[src/rtl/mem_ctrl.sv]
`default_nettype none
// ============================================================================
// Module   : mem_ctrl
// Purpose  : Byte-serial memory controller between the 8-bit unified RAM port
//            and two clients: the instruction fetcher (32-bit word reads) and
//            the load/store buffer (1/2/4-byte loads and stores). Arbitrates
//            the clients (load/store first), moves one byte per cycle on the
//            RAM bus, assembles/splits little-endian words and returns
//            one-cycle completion pulses.
// Ports    : clk, reset (async, active-low), rdy (global enable),
//            clear (aborts instruction reads), io_buffer_full,
//            mem_din/mem_dout/mem_a/mem_wr (RAM bus),
//            instr_if2mc_req/pc_if2mc/instr_mc2if_arrived/instr_mc2if (fetch),
//            ls_req/ls_wr/ls_addr/ls_size/ls_wdata/ls_mc2lsb_done/ls_rdata
//            (load/store buffer).
// Config   : MC_IO_STALL_EN - when defined, stores to I/O space
//            (ls_addr[17:16] == 2'b11) wait in IDLE while io_buffer_full.
// Revision : 1.0 - initial release
// ============================================================================
module mem_ctrl #(
    parameter int ADDR_W = 32
) (
    input  logic              clk,
    input  logic              reset,
    input  logic              rdy,
    input  logic              clear,
    input  logic              io_buffer_full,
    input  logic [7:0]        mem_din,
    output logic [7:0]        mem_dout,
    output logic [ADDR_W-1:0] mem_a,
    output logic              mem_wr,
    input  logic              instr_if2mc_req,
    input  logic [ADDR_W-1:0] pc_if2mc,
    output logic              instr_mc2if_arrived,
    output logic [31:0]       instr_mc2if,
    input  logic              ls_req,
    input  logic              ls_wr,
    input  logic [ADDR_W-1:0] ls_addr,
    input  logic [1:0]        ls_size,
    input  logic [31:0]       ls_wdata,
    output logic              ls_mc2lsb_done,
    output logic [31:0]       ls_rdata
);

    typedef enum logic [1:0] {
        S_IDLE  = 2'd0,
        S_READ  = 2'd1,
        S_WRITE = 2'd2,
        S_WAIT  = 2'd3
    } state_t;

    state_t            r_state;
    logic [2:0]        r_cnt;    // READ: cycles spent in READ; WRITE: byte on bus
    logic [2:0]        r_len;    // transfer length in bytes (1, 2 or 4)
    logic              r_is_ls;  // 1 = load/store client, 0 = fetch
    logic [ADDR_W-1:0] r_base;
    logic [31:0]       r_wdata;  // remaining store bytes, next byte in [7:0]
    logic [31:0]       r_rbuf;   // read assembly buffer

    logic              w_ls_held;
    logic              w_ls_go;
    logic              w_if_go;
    logic [2:0]        w_len;
    logic [2:0]        w_next_off;
    logic [1:0]        w_cap_idx;
    logic              w_last_cap;
    logic [31:0]       w_rbuf_next;

`ifdef MC_IO_STALL_EN
    // I/O stores wait for room in the UART buffer; they stay pending in IDLE.
    assign w_ls_held = ls_wr && (ls_addr[17:16] == 2'b11) && io_buffer_full;
`else
    logic w_unused;
    assign w_unused  = io_buffer_full;
    assign w_ls_held = 1'b0;
`endif

    assign w_ls_go    = ls_req && !w_ls_held;
    // A held store does not block the fetcher; clear suppresses a new fetch.
    assign w_if_go    = instr_if2mc_req && !clear && !w_ls_go;
    assign w_next_off = r_cnt + 3'd1;
    // mem_din lags mem_a by one cycle, so byte k arrives when r_cnt == k+1.
    assign w_cap_idx  = 2'(r_cnt - 3'd1);
    assign w_last_cap = (r_cnt == r_len);

    // Size 3 is illegal; it is treated as a word access.
    always_comb begin
        w_len = 3'd4;
        case (ls_size)
            2'd0:    w_len = 3'd1;
            2'd1:    w_len = 3'd2;
            default: w_len = 3'd4;
        endcase
    end

    always_comb begin
        w_rbuf_next = r_rbuf;
        w_rbuf_next[{w_cap_idx, 3'b000} +: 8] = mem_din;
    end

    always_ff @(posedge clk or negedge reset) begin
        if (!reset) begin
            r_state             <= S_IDLE;
            r_cnt               <= 3'd0;
            r_len               <= 3'd0;
            r_is_ls             <= 1'b0;
            r_base              <= '0;
            r_wdata             <= 32'h0;
            r_rbuf              <= 32'h0;
            mem_a               <= '0;
            mem_wr              <= 1'b0;
            mem_dout            <= 8'h00;
            instr_mc2if_arrived <= 1'b0;
            instr_mc2if         <= 32'h0;
            ls_mc2lsb_done      <= 1'b0;
            ls_rdata            <= 32'h0;
        end else if (rdy) begin
            instr_mc2if_arrived <= 1'b0;
            ls_mc2lsb_done      <= 1'b0;
            case (r_state)
                S_IDLE: begin
                    if (w_ls_go) begin
                        r_is_ls <= 1'b1;
                        r_base  <= ls_addr;
                        mem_a   <= ls_addr;
                        r_len   <= w_len;
                        r_cnt   <= 3'd0;
                        r_rbuf  <= 32'h0;
                        if (ls_wr) begin
                            mem_wr   <= 1'b1;
                            mem_dout <= ls_wdata[7:0];
                            r_wdata  <= {8'h00, ls_wdata[31:8]};
                            r_state  <= S_WRITE;
                        end else begin
                            r_state  <= S_READ;
                        end
                    end else if (w_if_go) begin
                        r_is_ls <= 1'b0;
                        r_base  <= pc_if2mc;
                        mem_a   <= pc_if2mc;
                        r_len   <= 3'd4;
                        r_cnt   <= 3'd0;
                        r_rbuf  <= 32'h0;
                        r_state <= S_READ;
                    end
                end
                S_READ: begin
                    // A flush wins even on the final capture edge.
                    if (!r_is_ls && clear) begin
                        r_state <= S_WAIT;
                    end else begin
                        if (r_cnt != 3'd0) begin
                            r_rbuf <= w_rbuf_next;
                        end
                        if (w_last_cap) begin
                            if (r_is_ls) begin
                                ls_rdata       <= w_rbuf_next;
                                ls_mc2lsb_done <= 1'b1;
                            end else begin
                                instr_mc2if         <= w_rbuf_next;
                                instr_mc2if_arrived <= 1'b1;
                            end
                            r_state <= S_WAIT;
                        end else begin
                            r_cnt <= w_next_off;
                            if (w_next_off < r_len) begin
                                mem_a <= r_base + ADDR_W'(w_next_off);
                            end
                        end
                    end
                end
                S_WRITE: begin
                    if (w_next_off < r_len) begin
                        r_cnt    <= w_next_off;
                        mem_a    <= r_base + ADDR_W'(w_next_off);
                        mem_dout <= r_wdata[7:0];
                        r_wdata  <= {8'h00, r_wdata[31:8]};
                    end else begin
                        mem_wr         <= 1'b0;
                        ls_mc2lsb_done <= 1'b1;
                        r_state        <= S_WAIT;
                    end
                end
                S_WAIT: begin
                    r_state <= S_IDLE;
                end
                default: begin
                    r_state <= S_IDLE;
                end
            endcase
        end
    end

endmodule
`default_nettype wire

[config.mk]
export PLATFORM = asap7
export DESIGN_NAME = mem_ctrl
export DESIGN_NICKNAME = d
export VERILOG_FILES = /design/src/rtl/mem_ctrl.sv
export SDC_FILE = /design/constraint.sdc
export NUM_CORES = 1
export LEC_CHECK = 0
export ABC_AREA = 1
export BUFFER_PORTS_ARGS = -buffer_cell BUFx2_ASAP7_75t_R
export CORE_UTILIZATION = 45
export CORNER = TC
export DETAILED_ROUTE_END_ITERATION = 16
export PLACE_DENSITY = 0.67
export SETUP_SLACK_MARGIN = 15.0
export SYNTH_ARGS = -nofsm -noshare
export SYNTH_HDL_FRONTEND = slang
export SYNTH_SLANG_ARGS = --single-unit
[constraint.sdc]
# times in ps, capacitances in fF
create_clock -name clk -period 880 [get_ports clk]
set_clock_uncertainty 15 [all_clocks]
set_input_delay 176 -clock clk [delete_from_list [all_inputs] [get_ports clk]]
set_output_delay 176 -clock clk [all_outputs]
set_load 0.5 [all_outputs]
Word-level counts from Yosys, hierarchy flattened
Index checks and enable logic that the tools add are counted.
Widths: inputs -> output; s select.
{ "word_totals": {"inputBits": 114, "ff_bits": 212, "out_inout_bits": 107, "word_cells": 110} }
{ "op_classes": {"magnitude_cmp": 1, "n_mux": 51, "n_addsub": 4, "shifts": 2, "n_eq_ne": 14, "bitwise_logic": 2, "reduce_logical": 22} }
{ "op_table": {"columns": ["op", "count"], "rows": [
  ["$mux 32", 12],
  ["$pmux 32 s2", 2],
  ["$pmux 32 s3", 1],
  ["$add 32x3->32", 1],
  ["$bwmux 32", 1],
  ["$shift 8x7->32 const A", 1],
  ["$shiftx 8x7->32", 1],
  ["$reduce_and 5->1", 6],
  ["$mux 8", 3],
  ["$mux 3", 7],
  ["$pmux 8 s2", 1],
  ["$ne 2x2->1 const B", 7],
  ["$mux 1", 13],
  ["$mux 2", 6],
  ["$pmux 3 s3", 1],
  ["$pmux 2 s4", 1],
  ["$neg 5->7", 1],
  ["$ne 3x3->1 const B", 2],
  ["$pmux 3 s2", 1],
  ["$reduce_and 6->1", 1],
  ["$reduce_bool 2->1", 3],
  ["$reduce_bool 3->1", 2],
  ["$eq 2x1->1 const B", 2],
  ["$eq 2x2->1 const B", 2],
  ["other kinds (11)", 18]
]} }

Longest topological paths before layout
Gate-level depths: netlist of run 1.
{ "logic_depth": {"ltp_word": 7, "ltp_mapped": 13, "mapped_depth_nobuf": 12} }

Least setup slack after synthesis of run 1
OpenSTA, ideal clock, no wires.
{ "synth_timing": {"path_type": "input -> register", "startpoint": "in ls_req", "endpoint": "reg mem_a[13]", "required_time_ps": 840.4, "setup_time_ps": 24.6, "n_path_buf": 3, "setup_slack_ps": 428.3, "arrival_time_ps": 412.1, "path_stages": 10, "path_cell_list": "BUFx2 > INVx2 > OA21x2 > AOI21x1 > OA211x2 > BUFx2 > NAND2x2 > BUFx3 > NOR2x1 > AOI21x1"} }
{ "synth_between": {"elab_chain_len": 4, "word_cells_on_any_way": 6, "classes_between": "1 x eq/ne; 2 x mux; 3 x reduce/logical"} }
{ "synth_rtl": {"columns": ["element", "line_no", "source"], "rows": [
  ["from (decl)", "36", "input logic ls_req,"],
  ["$logic_not 1->1", "80", "assign w_if_go = instr_if2mc_req && !clear && !w_ls_go;"],
  ["$logic_and 1x1->1", "80", null],
  ["$ne 3x3->1 (no line)", null, null],
  ["$reduce_and 5->1 (no line)", null, null],
  ["to (signal assigned)", "125", "mem_a <= ls_addr;"],
  ["to (signal assigned)", "140", "mem_a <= pc_if2mc;"],
  ["to (signal assigned)", "167", "mem_a <= r_base + ADDR_W'(w_next_off);"],
  ["to (decl)", "30", "output logic [ADDR_W-1:0] mem_a,"]
]} }
Parallel ways exist; a longest one is shown, timed or not.
A chain may end at the register's enable or synchronous reset.

Final worst setup path of run 1
{ "layout_timing": {"startpoint": "reg r_state[0]", "endpoint": "reg r_rbuf[0]"} }
{ "layout_between": {"elab_chain_len": 3, "word_cells_on_any_way": 8, "classes_between": "4 x eq/ne; 1 x mux; 3 x reduce/logical"} }
{ "layout_rtl": {"columns": ["element", "line_no", "source"], "rows": [
  ["from (decl)", "52", "state_t r_state;"],
  ["from (signal assigned)", "103", "r_state <= S_IDLE;"],
  ["from (signal assigned)", "133", "r_state <= S_WRITE;"],
  ["from (signal assigned)", "135", "r_state <= S_READ;"],
  ["$eq 2x1->1 / $logic_not 2->1 (equally long branches)", "120", "case (r_state)"],
  ["$ne 2x2->1 (no line) (tied with other cells)", null, null],
  ["$reduce_and 5->1 (no line)", null, null],
  ["to (signal assigned)", "153", "r_rbuf <= w_rbuf_next;"],
  ["to (decl)", "58", "logic [31:0] r_rbuf;"]
]} }
Parallel ways exist; a longest one is shown, timed or not.

==> metrics.md, run 1 <==
| Metric | Value |
|---|---|
| Outcome | `completed` |
| Yosys cell types | `29` |
| Crit path max fanout | `36` |
| Root buf cell | `BUFx4` |
| DR iter-0 viols | `about 280` |
| WP data required | `between 900 and 1000 ps` |
| Gr usage total | `under 10%` |
| Via count | `12,335` |
| Clk pin slew, worst setup/hold paths | `approximately 15 ps` |
| Tightest Pin Transition | `between 200 and 300 ps` |
| Synth area leaders | `DFFASRHQNx1 44%, NOR2x1 9.5%, AOI21x1 7.5%` |
| RSZ-0062 raised after global routing | `no` |
| Yosys warns | `1` |
| Vias/cell | `approximately 6.7` |
| Die H | `between 20 and 25 um` |
| Worst R2R Path Depth | `7` |
| Final slew viol count | `0` |
| Initial Utilization | `45.7%` |
| Pre-CTS setup slack | `between 200 and 250 ps` |
| Leakage | `between 100 and 150 nW` |
| Clock Latency Late Sink | `between 90 and 100 ps` |
| Area leader, netlist | `DFFASRHQNx1` |
| Pin count of the biggest net entering global routing | `around 120` |
| CTS-repair resized insts | `0` |
| Number of routed nets with antenna violations | `0` |
| Max-cap violations | `0` |
| Share of cells above drive strength 1 | `between 20% and 30%` |
| Yosys top cell area share | `between 40% and 50%` |
| Mapped Cells | `~1,300` |
| Fill count | `between 2,000 and 2,500` |
| Vias in the first global route | `~12,000` |
| # nets final | `between 1,500 and 2,000` |
| WHS Endpoint | `r_rbuf[24]` |
| First-pass DRT Iterations | `3` |
| Min Clock Period, post-route | `~670 ps` |
| Sink Count | `204` |
| Sequential-to-total area share from yosys stat | `44.3%` |
| PnR worst setup slack | `206 ps` |
| Setup violators final | `0` |
| Drt drc | `0` |
| Deepest clock path buffer count | `3` |
| Hold Crit Class | `flip-flop to flip-flop` |
| CTS tree | `done` |
| Post-Route Setup TNS | `0 ps` |
| Drt total wl | `~3.9 mm` |
| R2r setup slk | `roughly 210 ps` |
| Core Area | `~380 um2` |
| #FFs+latches synth | `~200` |
| Htree depth | `1` |
| FFs w/ async S/R, synth | `100%` |
| Routed len/inst | `roughly 2.1 um` |
| Top cells by count, synth | `204 x DFFASRHQNx1, 189 x NOR2x1, 178 x INVx1` |
| CP Data Arrival Time | `approximately 730 ps` |
| Final Hold Viols | `0` |
| Area growth from synthesis to layout | `18.0%` |
| GPL Wtd Cong | `between 0.5 and 0.6` |
| Die ar. | `about 470 um2` |
| FF-to-FF End | `r_rbuf[0]` |
| IO Pins | `between 200 and 250` |
| VDD IR-drop max | `around 3200 uV` |
| CTS Hold Bufs | `0` |
| Avg Inst Size Synth | `between 0.1 and 0.15 um2` |
| First-pass GRT wire length | `6.09 mm` |
| Worst Setup Start Kind | `flip-flop` |
| Setup Buffers After CTS | `0` |
| Top_reg_cell synth | `DFFASRHQNx1` |
| Power Density | `approximately 7500 nW/um2` |
| Grt total ovfl | `0` |
| Cell Rows | `between 70 and 80` |
| Hold path depth | `1` |
| Die width | `between 20 and 25 um` |
| Fmax achieved | `around 1500 MHz` |
| Most common cell in the netlist | `DFFASRHQNx1` |
| Final Cycle Share | `76.6%` |
| Min-delay src | `r_rbuf[24]` |
| Dpl hpwl | `roughly 2.8 mm` |
| Ant diodes | `0` |
| Crit end category | `flip-flop` |
| CTS buffer count | `26` |
| Setup CP Type | `flip-flop to flip-flop` |
| Buffers on Ports | `219` |
| Slew Limit Headroom | `around 17%` |
| Post-synthesis cell area | `about 170 um2` |
| Worst R2R Start | `r_state[0]` |
-- cell type report --
type	count	area (um2)	area share, %
Sequential cell	204	77.3	37.5
Timing Repair Buffer	226	16.7	8.09
Inverter	183	8.11	3.93
Tap cell	144	4.20	2.04
Tie cell	204	8.92	4.33
Clock buffer	45	7.23	3.51
Clock inverter	1	0.0729	0.0354
Multi-Input combinational cell	841	83.6	40.6
-- metrics by stage --
step / util (%) / power (mW) / std cells / hold slack, ps / cell area, um2
after detailed placement: 52.0 / 1.31 / 1802 / 41.5 / 199
after global placement: 52.0 / 1.30 / 1802 / 40.7 / 199
after global routing: 54.0 / 1.62 / 1848 / 42.0 / 206
after CTS: 54.0 / 1.56 / 1848 / 41.1 / 206
after floorplan: - / 1.15 / 1502 / 39.4 / 184
final: 54.0 / 1.55 / 1848 / 40.7 / 206
-- worst max-delay path by stage --
stage	startpoint	endpoint	slack, ps	depth (start not counted)
final	r_state[0]	r_rbuf[0]	206	7
after global routing	r_state[0]	r_rbuf[4]	184	7
after CTS	r_state[0]	r_rbuf[9]	205	7
after detailed placement	ls_req	mem_a[13]	211	8
after global placement	r_state[0]	r_rbuf[12]	213	7
after floorplan	ls_req	mem_a[13]	428	10
-- worst max-delay path, stage by stage (launching register included) --
cell and delay, ps:
DFFASRHQNx1 86, NOR2x1 41, INVx1 118, OA21x2 55
AND2x2 85, INVx1 146, OR3x1 66, OAI21x1 10
-- cells by family (layout without fill, tap and decap cells) --
group | count (synthesis) | after routing | synth area share [%]
AO/OA/AOI/OAI | 389 | 389 | 23.4
XOR/XNOR | 8 | 8 | 0.734
adder cells (fa/ha/maj) | 2 | 2 | 0.234
buffers and inverters | 253 | 455 | 7.85
flip-flops | 204 | 204 | 44.3
other | 1 | 204 | 0.0250
AND/OR/NAND/NOR | 442 | 442 | 23.5
-- registers in the layout, indices dropped and copies added (netlist names) --
register	flops
instr_mc2if	32
ls_mc2lsb_done	1
r_wdata	24
r_is_ls	1
ls_rdata	32
mem_wr	1
r_state	2
r_len	3
mem_a	32
r_base	32
instr_mc2if_arrived	1
r_cnt	3
r_rbuf	32
mem_dout	8
-- report_power, final --
part / internal (mW) / total (mW) / switching (mW)
Combinational: 0.310 / 0.756 / 0.446
Clock: 0.155 / 0.256 / 0.101
Sequential: 0.448 / 0.539 / 0.0908
Total: 0.914 / 1.55 / 0.638
-- per-layer routing --
| layer | wire length, um | up-vias | track usage (%) |
|---|---|---|---|
| M7 | 0 | - | 0 |
| M6 | 0 | 0 | 0 |
| M5 | 155 | 0 | 2.59 |
| M4 | 354 | 158 | 2.78 |
| M3 | 1930 | 672 | 20.6 |
| M2 | 1410 | 6785 | 21.8 |
| M1 | - | 4720 | - |
-- cells in the final DEF, fill, tap and decap left out, drive strengths merged, types with 57 or more instances in the layout --
cell type / Yosys / final
DFFASRHQN: 204 / 204
INV: 183 / 184
AO21: 138 / 138
BUF: 70 / 271
AOI21: 113 / 113
AND2: 66 / 66
OA21: 57 / 57
TIEHI: 1 / 204
OAI21: 70 / 70
NAND2: 94 / 94
NOR2: 189 / 189
(Power assumes the default switching activity.)
==> inputs of run 2 (changes only) <==
ABC_AREA = 0   (was 1)
clock period = 620 ps   (was 880 ps; I/O delays follow)
==> run 2 against run 1 <==
Critical endpoint is now mem_a[10]. Clock power is 14% higher. Final cell count down 4.2%. Non-clock buffer count rose by 13. Die area down 2.9%. Cell area is 3.4% lower. Sequential cell count is the same. Combinational power grew 48%. Utilization decreased by 0.19 points. Largest cell class unchanged.
==> metrics.md, run 2 <==
| Metric | Value |
|---|---|
| Final Cycle Share | `80.8% (+4.2 points)` |
| Yosys cell types | `35 (+21%)` |
| Power Density | `11,000 nW/um2 (+46%)` |
| Drt total wl | `3.90 mm (+1.4%)` |
| Most frequent cells in the layout | `228 x BUFx2, 204 x DFFASRHQNx1, 204 x TIEHIx1` |
| Clock power share | `13.4% (-3.1 points)` |
| Post-route cell area | `199 um2 (-3.4%)` |
| Setup CP Type | `flip-flop to flip-flop` |
| Crit path max fanout | `17 (-53%)` |
| Most common cell after layout, fill and taps aside | `BUFx2` |
| Synth area leaders | `DFFASRHQNx1 46%, OA21x2 8.7%, AO21x1 6.4%` |
| Yosys top cell area share | `45.7% (+1.5 points)` |
| Final slew viol count | `0 (unchanged)` |
| Crit end category | `flip-flop` |
| PnR worst setup slack | `119 ps (-87.0 ps)` |
| Deepest clock path buffer count | `3 (unchanged)` |
| Clock Latency Late Sink | `99 ps (about the same)` |
| Leakage | `134 nW (-1.9%)` |
| Die H | `21.4 um (-1.5%)` |
| Outcome | `completed` |
| Avg Inst Size Synth | `0.137 um2 (+2.0%)` |
| Internal | `1.39 mW (+53%)` |
| RSZ-0062 raised after global routing | `no` |
| R2r setup slk | `119 ps (-87 ps)` |
| Post-synthesis cell area | `169 um2 (-3.2%)` |
| Grt total ovfl | `0 (unchanged)` |
| Switching power | `0.795 mW (+25%)` |
| Part of the power in registers | `35.4% (+0.7 points)` |
| IO Pins | `221 (unchanged)` |
| Worst Setup Start Kind | `flip-flop` |
| Top_reg_cell synth | `DFFASRHQNx1` |
| GPL Wtd Cong | `0.554 (+0.82%)` |
| VDD IR-drop max | `3220 uV (+1.4%)` |
| Number of routed nets with antenna violations | `0 (unchanged)` |
| Gate power share | `51.3% (+2.6 points)` |
| Most common cell in the netlist | `DFFASRHQNx1` |
| # nets final | `1,735 (-3.7%)` |
| Sequential-to-total area share from yosys stat | `45.7% (+1.5 points)` |
| Drt drc | `0 (unchanged)` |
| Worst R2R Path Depth | `11 (+4)` |
| Sink Count | `204 (unchanged)` |
| Root buf cell | `BUFx4` |
| Sw Ratio | `36.3% (-4.8 points)` |
| Share of cells above drive strength 1 | `34.7% (+10 points)` |
| Buffers on Ports | `219 (unchanged)` |
| Hold Crit Class | `input pin to async pin` |
| WP data required | `682 ps (-253 ps)` |
| FFs w/ async S/R, synth | `100% (unchanged)` |
| CTS tree | `done` |
| Area growth from synthesis to layout | `17.8%` |
| Dpl hpwl | `2.78 mm (+0.32%)` |
| Final Hold Viols | `0 (unchanged)` |
| Via count | `12,495 (+1.3%)` |
| CTS-repair resized insts | `0 (unchanged)` |
| Initial Utilization | `45.6% (-0.094 points)` |
| Min Clock Period, post-route | `501 ps (-173 ps)` |
| Core Area | `371 um2 (-3.0%)` |
| First-pass GRT wire length | `6.08 mm (-0.28%)` |
| Yosys warns | `1 (unchanged)` |
| Vias/cell | `7.06 (+5.7%)` |
| Post-Route Setup TNS | `0 ps (unchanged)` |
| Routed len/inst | `2.20 um (+5.8%)` |
| CTS buffer count | `26 (unchanged)` |
| Ant diodes | `0 (unchanged)` |
| Slew Limit Headroom | `26.7% (+9.4 points)` |
| CP Data Arrival Time | `563 ps (-166 ps)` |
| Die ar. | `457 um2 (-2.9%)` |
| Tightest Pin Transition | `234 ps (-30.0 ps)` |
| Pre-CTS setup slack | `131 ps (-80.0 ps)` |
| Die width | `21.4 um (-1.5%)` |
| Fmax achieved | `2000 MHz (+35%)` |
| FF-to-FF End | `mem_a[10]` |
| Setup violators final | `0 (unchanged)` |
| Mapped Cells | `1,233 (-5.1%)` |
| Clk pin slew, worst setup/hold paths | `15 ps (about the same)` |
| #FFs+latches synth | `204 (unchanged)` |
| Max-cap violations | `0 (unchanged)` |
| Pin count of the biggest net entering global routing | `81 (-34%)` |
| Worst R2R Start | `r_cnt[0]` |
| Area after DPL | `194 um2 (-2.6%)` |
| Htree depth | `1 (unchanged)` |
| Top cells by count, synth | `204 x DFFASRHQNx1, 178 x INVx1, 144 x OA21x2` |
| DR iter-0 viols | `250 (-9.4%)` |
| Area leader, netlist | `DFFASRHQNx1` |
| First-pass DRT Iterations | `4 (+1)` |
| Vias in the first global route | `11,584 (-0.48%)` |
| Cell Rows | `71 (-1.4%)` |
| Gr usage total | `10.2% (+0.42 points)` |
==> run 2: cell count changes after synthesis, sizes merged, moves of 16 or more <==
cell	previous run	this run
OAI21	70	14
AOI21	113	33
OR3	43	27
OA21	57	144
OR2	3	27
NOR2	189	57
NAND3	17	1
OR4	2	46
AO22	0	42
==> run 2: layout make-up <==
| cell class | count | area, um2 |
|---|---|---|
| Clock inverter | 1 | 0.0729 |
| Tap cell | 142 | 4.14 |
| Fill cell | 2028 | 171 |
| Tie cell | 204 | 8.92 |
| Inverter | 178 | 7.79 |
| Timing Repair Buffer | 239 | 18.1 |
| Clock buffer | 37 | 5.34 |
| Multi-Input combinational cell | 766 | 77.6 |
| Sequential cell | 204 | 77.3 |
==> run 2: worst max-delay path by stage <==
| stage | slack (ps) | from | endpoint | depth (start not counted) |
|---|---|---|---|---|
| after floorplan | 111 | r_cnt[0] | mem_a[19] | 13 |
| after global placement | 136 | r_cnt[0] | mem_a[14] | 11 |
| after detailed placement | 131 | r_cnt[0] | mem_a[14] | 11 |
| after CTS | 124 | r_cnt[0] | mem_a[10] | 11 |
| after global routing | 104 | r_cnt[0] | mem_a[10] | 11 |
| final | 119 | r_cnt[0] | mem_a[10] | 11 |
==> run 2: repair_timing <==
| item | 4_1_cts | 5_1_grt |
|---|---|---|
| hold endpoints to repair | 0 | 4 |
| hold buffers | 0 | 1 |
| setup buffers | 0 | 0 |
| setup endpoints to repair | 0 | 0 |
==> run 2: power groups by stage <==
stage                     clock network, mW  registers, mW  logic (mW)
after floorplan                           0          0.753       0.928
after global placement                    0          0.780        1.12
after detailed placement                  0          0.782        1.13
after CTS                             0.297          0.774        1.13
after global routing                  0.312          0.786        1.18
final                                 0.293          0.774        1.12
==> run 2: kinds of logic after synthesis <==
kind of cell             Yosys count  synth area share (%)
AO/OA/AOI/OAI                    392                  24.8
XOR/XNOR                          17                  1.61
adder cells (fa/ha/maj)            2                 0.241
buffers and inverters            262                  8.39
flip-flops                       204                  45.7
other                              1                0.0259
AND/OR/NAND/NOR                  355                  19.2
==> run 2: metrics by stage <==
stage,util (%),hold WS [ps],instances,power (mW)
after floorplan,-,40.2,1436,1.68
after global placement,52.3,42.2,1732,1.90
after detailed placement,52.3,42.4,1732,1.91
after CTS,53.7,9.60,1770,2.20
after global routing,53.8,12.2,1771,2.28
final,53.8,18.4,1771,2.19
==> run 2: layer usage <==
layer  wire [um]  track usage [%]  part of all wire, %  vias up
M5           132             2.42                  3.4        0
M7             0                0                    0        -
M2          1540             24.9                   40     6949
M6             0                0                    0        0
M1             -                -                    -     4664
M3          1820             19.9                   47      736
M4           405             3.02                   10      146
==> run 2: worst max-delay path, stage by stage, from the launching register on <==
cell,delay (ps)
DFFASRHQNx1,79
BUFx3,41
NAND2x1,24
NAND2x1,18
FAx1,41
INVx1,24
AO21x1,31
AOI21x1,71
BUFx3,53
OR3x1,22
AND3x1,26
OA31x2,28
==> inputs of run 3 (changes only) <==
clock period = 500 ps   (was 620 ps; I/O delays follow)
==> run 3 against run 2 <==
Sequential power increased by 24%. Die area did not move. Clock-buffer cell count rose by 10. Final cell count increased by 1.4%. Clock power increased by 55%. Highest routed layer unchanged. Register-to-register slack lost 86 ps.
==> metrics.md, run 3 (synthesis gave the netlist of run 2 again) <==
| Metric | Value |
|---|---|
| Outcome | `completed` |
| Hold Crit Class | `input pin to flip-flop` |
| Clock Latency Late Sink | `98 ps (about the same)` |
| Cell Rows | `71 (unchanged)` |
| Final Cycle Share | `93.4% (+13 points)` |
| VDD IR-drop max | `3780 uV (+17%)` |
| Pin count of the biggest net entering global routing | `82 (+1.2%)` |
| Share of cells above drive strength 1 | `35.9% (+1.1 points)` |
| Area growth from synthesis to layout | `19.9%` |
| WP data required | `562 ps (-120 ps)` |
| Htree depth | `1 (unchanged)` |
| Worst R2R Path Depth | `11 (unchanged)` |
| Vias/cell | `6.99 (-0.89%)` |
| Gate power share | `49.8% (-1.5 points)` |
| Initial Utilization | `45.6% (unchanged)` |
| Pwr Total | `2.82 mW (+29%)` |
| First-pass GRT wire length | `6.16 mm (+1.3%)` |
| Die H | `21.4 um (unchanged)` |
| Root buf cell | `BUFx4` |
| Drt drc | `0 (unchanged)` |
| Ant diodes | `0 (unchanged)` |
| DR iter-0 viols | `319 (+28%)` |
| WHS Endpoint | `r_wdata[19]` |
| Crit end category | `flip-flop` |
| GPL Wtd Cong | `0.551 (-0.54%)` |
| Max-cap violations | `0 (unchanged)` |
| Vias in the first global route | `11,628 (+0.38%)` |
| Most frequent cells in the layout | `231 x BUFx2, 204 x DFFASRHQNx1, 204 x TIEHIx1` |
| IO Pins | `221 (unchanged)` |
| Worst R2R Start | `r_cnt[1]` |
| # nets final | `1,751 (+0.92%)` |
| Post-Route Setup TNS | `0 ps (unchanged)` |
| Min Clock Period, post-route | `467 ps (-34.0 ps)` |
| Die ar. | `457 um2 (unchanged)` |
| Fill count | `2,077 (+2.4%)` |
| Crit path cell chain | `BUFx3 > NAND2x2 > NAND2x1 > FAx1 > FAx1 > INVx1 > OR4x1 > OR5x1 > XOR2x2 > AO21x1 > OA21x2` |
| Clock power share | `16.1% (+2.7 points)` |
| Buffers on Ports | `219 (unchanged)` |
| Sink Count | `204 (unchanged)` |
| Die width | `21.4 um (unchanged)` |
| Setup violators final | `0 (unchanged)` |
| Crit-path slowest cell | `DFFASRHQNx1` |
| Hold path depth | `2` |
| Core Area | `371 um2 (unchanged)` |
| R2r setup slk | `33 ps (-86 ps)` |
| Crit path max fanout | `12 (-5)` |
| Tightest Pin Transition | `231 ps (-3.45 ps)` |
| Via count | `12,558 (+0.50%)` |
| Part of the power in registers | `34.0% (-1.4 points)` |
| Number of routed nets with antenna violations | `0 (unchanged)` |
| Final slew viol count | `0 (unchanged)` |
| Dpl hpwl | `2.81 mm (+1.0%)` |
| Switching power | `1.00 mW (+26%)` |
| Drt total wl | `3.93 mm (+0.82%)` |
| CTS tree | `done` |
| Grt total ovfl | `0 (unchanged)` |
| CP Data Arrival Time | `529 ps (-34 ps)` |
| Internal | `1.82 mW (+30%)` |
| Most common cell after layout, fill and taps aside | `BUFx2` |
| FF-to-FF End | `mem_a[31]` |
| Sw Ratio | `35.6% (-0.73 points)` |
| Clk pin slew, worst setup/hold paths | `15 ps (about the same)` |
| Min-delay src | `ls_wdata[27]` |
| CTS buffer count | `26 (unchanged)` |
| Deepest clock path buffer count | `3 (unchanged)` |
| First-pass DRT Iterations | `4 (unchanged)` |
| Routed len/inst | `2.19 um (-0.58%)` |
| Leakage | `139 nW (+3.9%)` |
| Crit path top cell by count | `FAx1` |
| RSZ-0062 raised after global routing | `no` |
| Slowest Stage Delay on Critical Path | `60 ps (-19 ps)` |
| Worst Setup Start Kind | `flip-flop` |
| Post-layout util | `54.7% (+0.94 points)` |
| Gr usage total | `10.3% (+0.082 points)` |
| Final Hold Viols | `0 (unchanged)` |
| Power Density | `13,900 nW/um2 (+27%)` |
| Slew Limit Headroom | `27.8% (+1.1 points)` |
| Setup CP Type | `flip-flop to flip-flop` |
| CTS-repair resized insts | `0 (unchanged)` |
| Fmax achieved | `2140 MHz (+7.3%)` |
## run 3: repair_timing
action,in CTS,in global routing
hold buffers,1,5
hold endpoints to repair,1,13
setup buffers,0,0
## run 3: metrics by stage
| step | cells | cell area, um2 | worst slack [ps] | hold WS (ps) |
|---|---|---|---|---|
| 2_1_floorplan | 1436 | 178 | 15.1 | 40.2 |
| 3_3_place_gp | 1743 | 195 | 44.8 | 42.3 |
| 3_5_place_dp | 1743 | 195 | 39.6 | 43.1 |
| 4_1_cts | 1791 | 202 | 33.2 | 1.83 |
| 5_1_grt | 1796 | 203 | 20.2 | 0.498 |
| 6_report | 1796 | 203 | 33.2 | 7.88 |
## run 3: cell type report
type                            count  area, um2  area share, %
Clock buffer                       47       7.44           3.67
Multi-Input combinational cell    766       77.7           38.3
Inverter                          178       7.79           3.84
Tie cell                          204       8.92           4.40
Timing Repair Buffer              255       19.5           9.61
Sequential cell                   204       77.3           38.1
Tap cell                          142       4.14           2.04
## run 3: how the worst max path moves through the flow
stage | start | end
finish | r_cnt[1] | mem_a[31]
detailed placement | r_cnt[1] | mem_a[31]
global placement | r_cnt[1] | mem_a[31]
floorplan | r_cnt[0] | mem_a[19]
global route | r_cnt[1] | mem_a[31]
CTS | r_cnt[1] | mem_a[31]
## run 3: critical path, delay by kind of cell (launching register included)
| kind | cells | cell delay [ps] |
|---|---|---|
| buffers and inverters | 2 | 57 |
| DFF | 1 | 60 |
| AOI/OAI and AO/OA | 2 | 39 |
| xor gates and xnor gates | 1 | 37 |
| adders and majority gates | 2 | 82 |
| and+or+nand+nor | 4 | 153 |
## run 3: per-layer routing
metal / GRT usage, % / routed length, um / vias up
M5: 2.53 / 139 / 0
M3: 19.2 / 1770 / 774
M6: 0 / 0 / 0
M7: 0 / 0 / -
M1: - / - / 4705
M4: 2.95 / 447 / 138
M2: 26.1 / 1580 / 6941
## run 3: power groups by stage
stage | combinational, mW | clock, mW | sequential, mW
3_3_place_gp | 1.39 | 0 | 0.967
2_1_floorplan | 1.15 | 0 | 0.934
6_report | 1.40 | 0.455 | 0.960
3_5_place_dp | 1.40 | 0 | 0.970
4_1_cts | 1.41 | 0.461 | 0.960
5_1_grt | 1.48 | 0.481 | 0.974
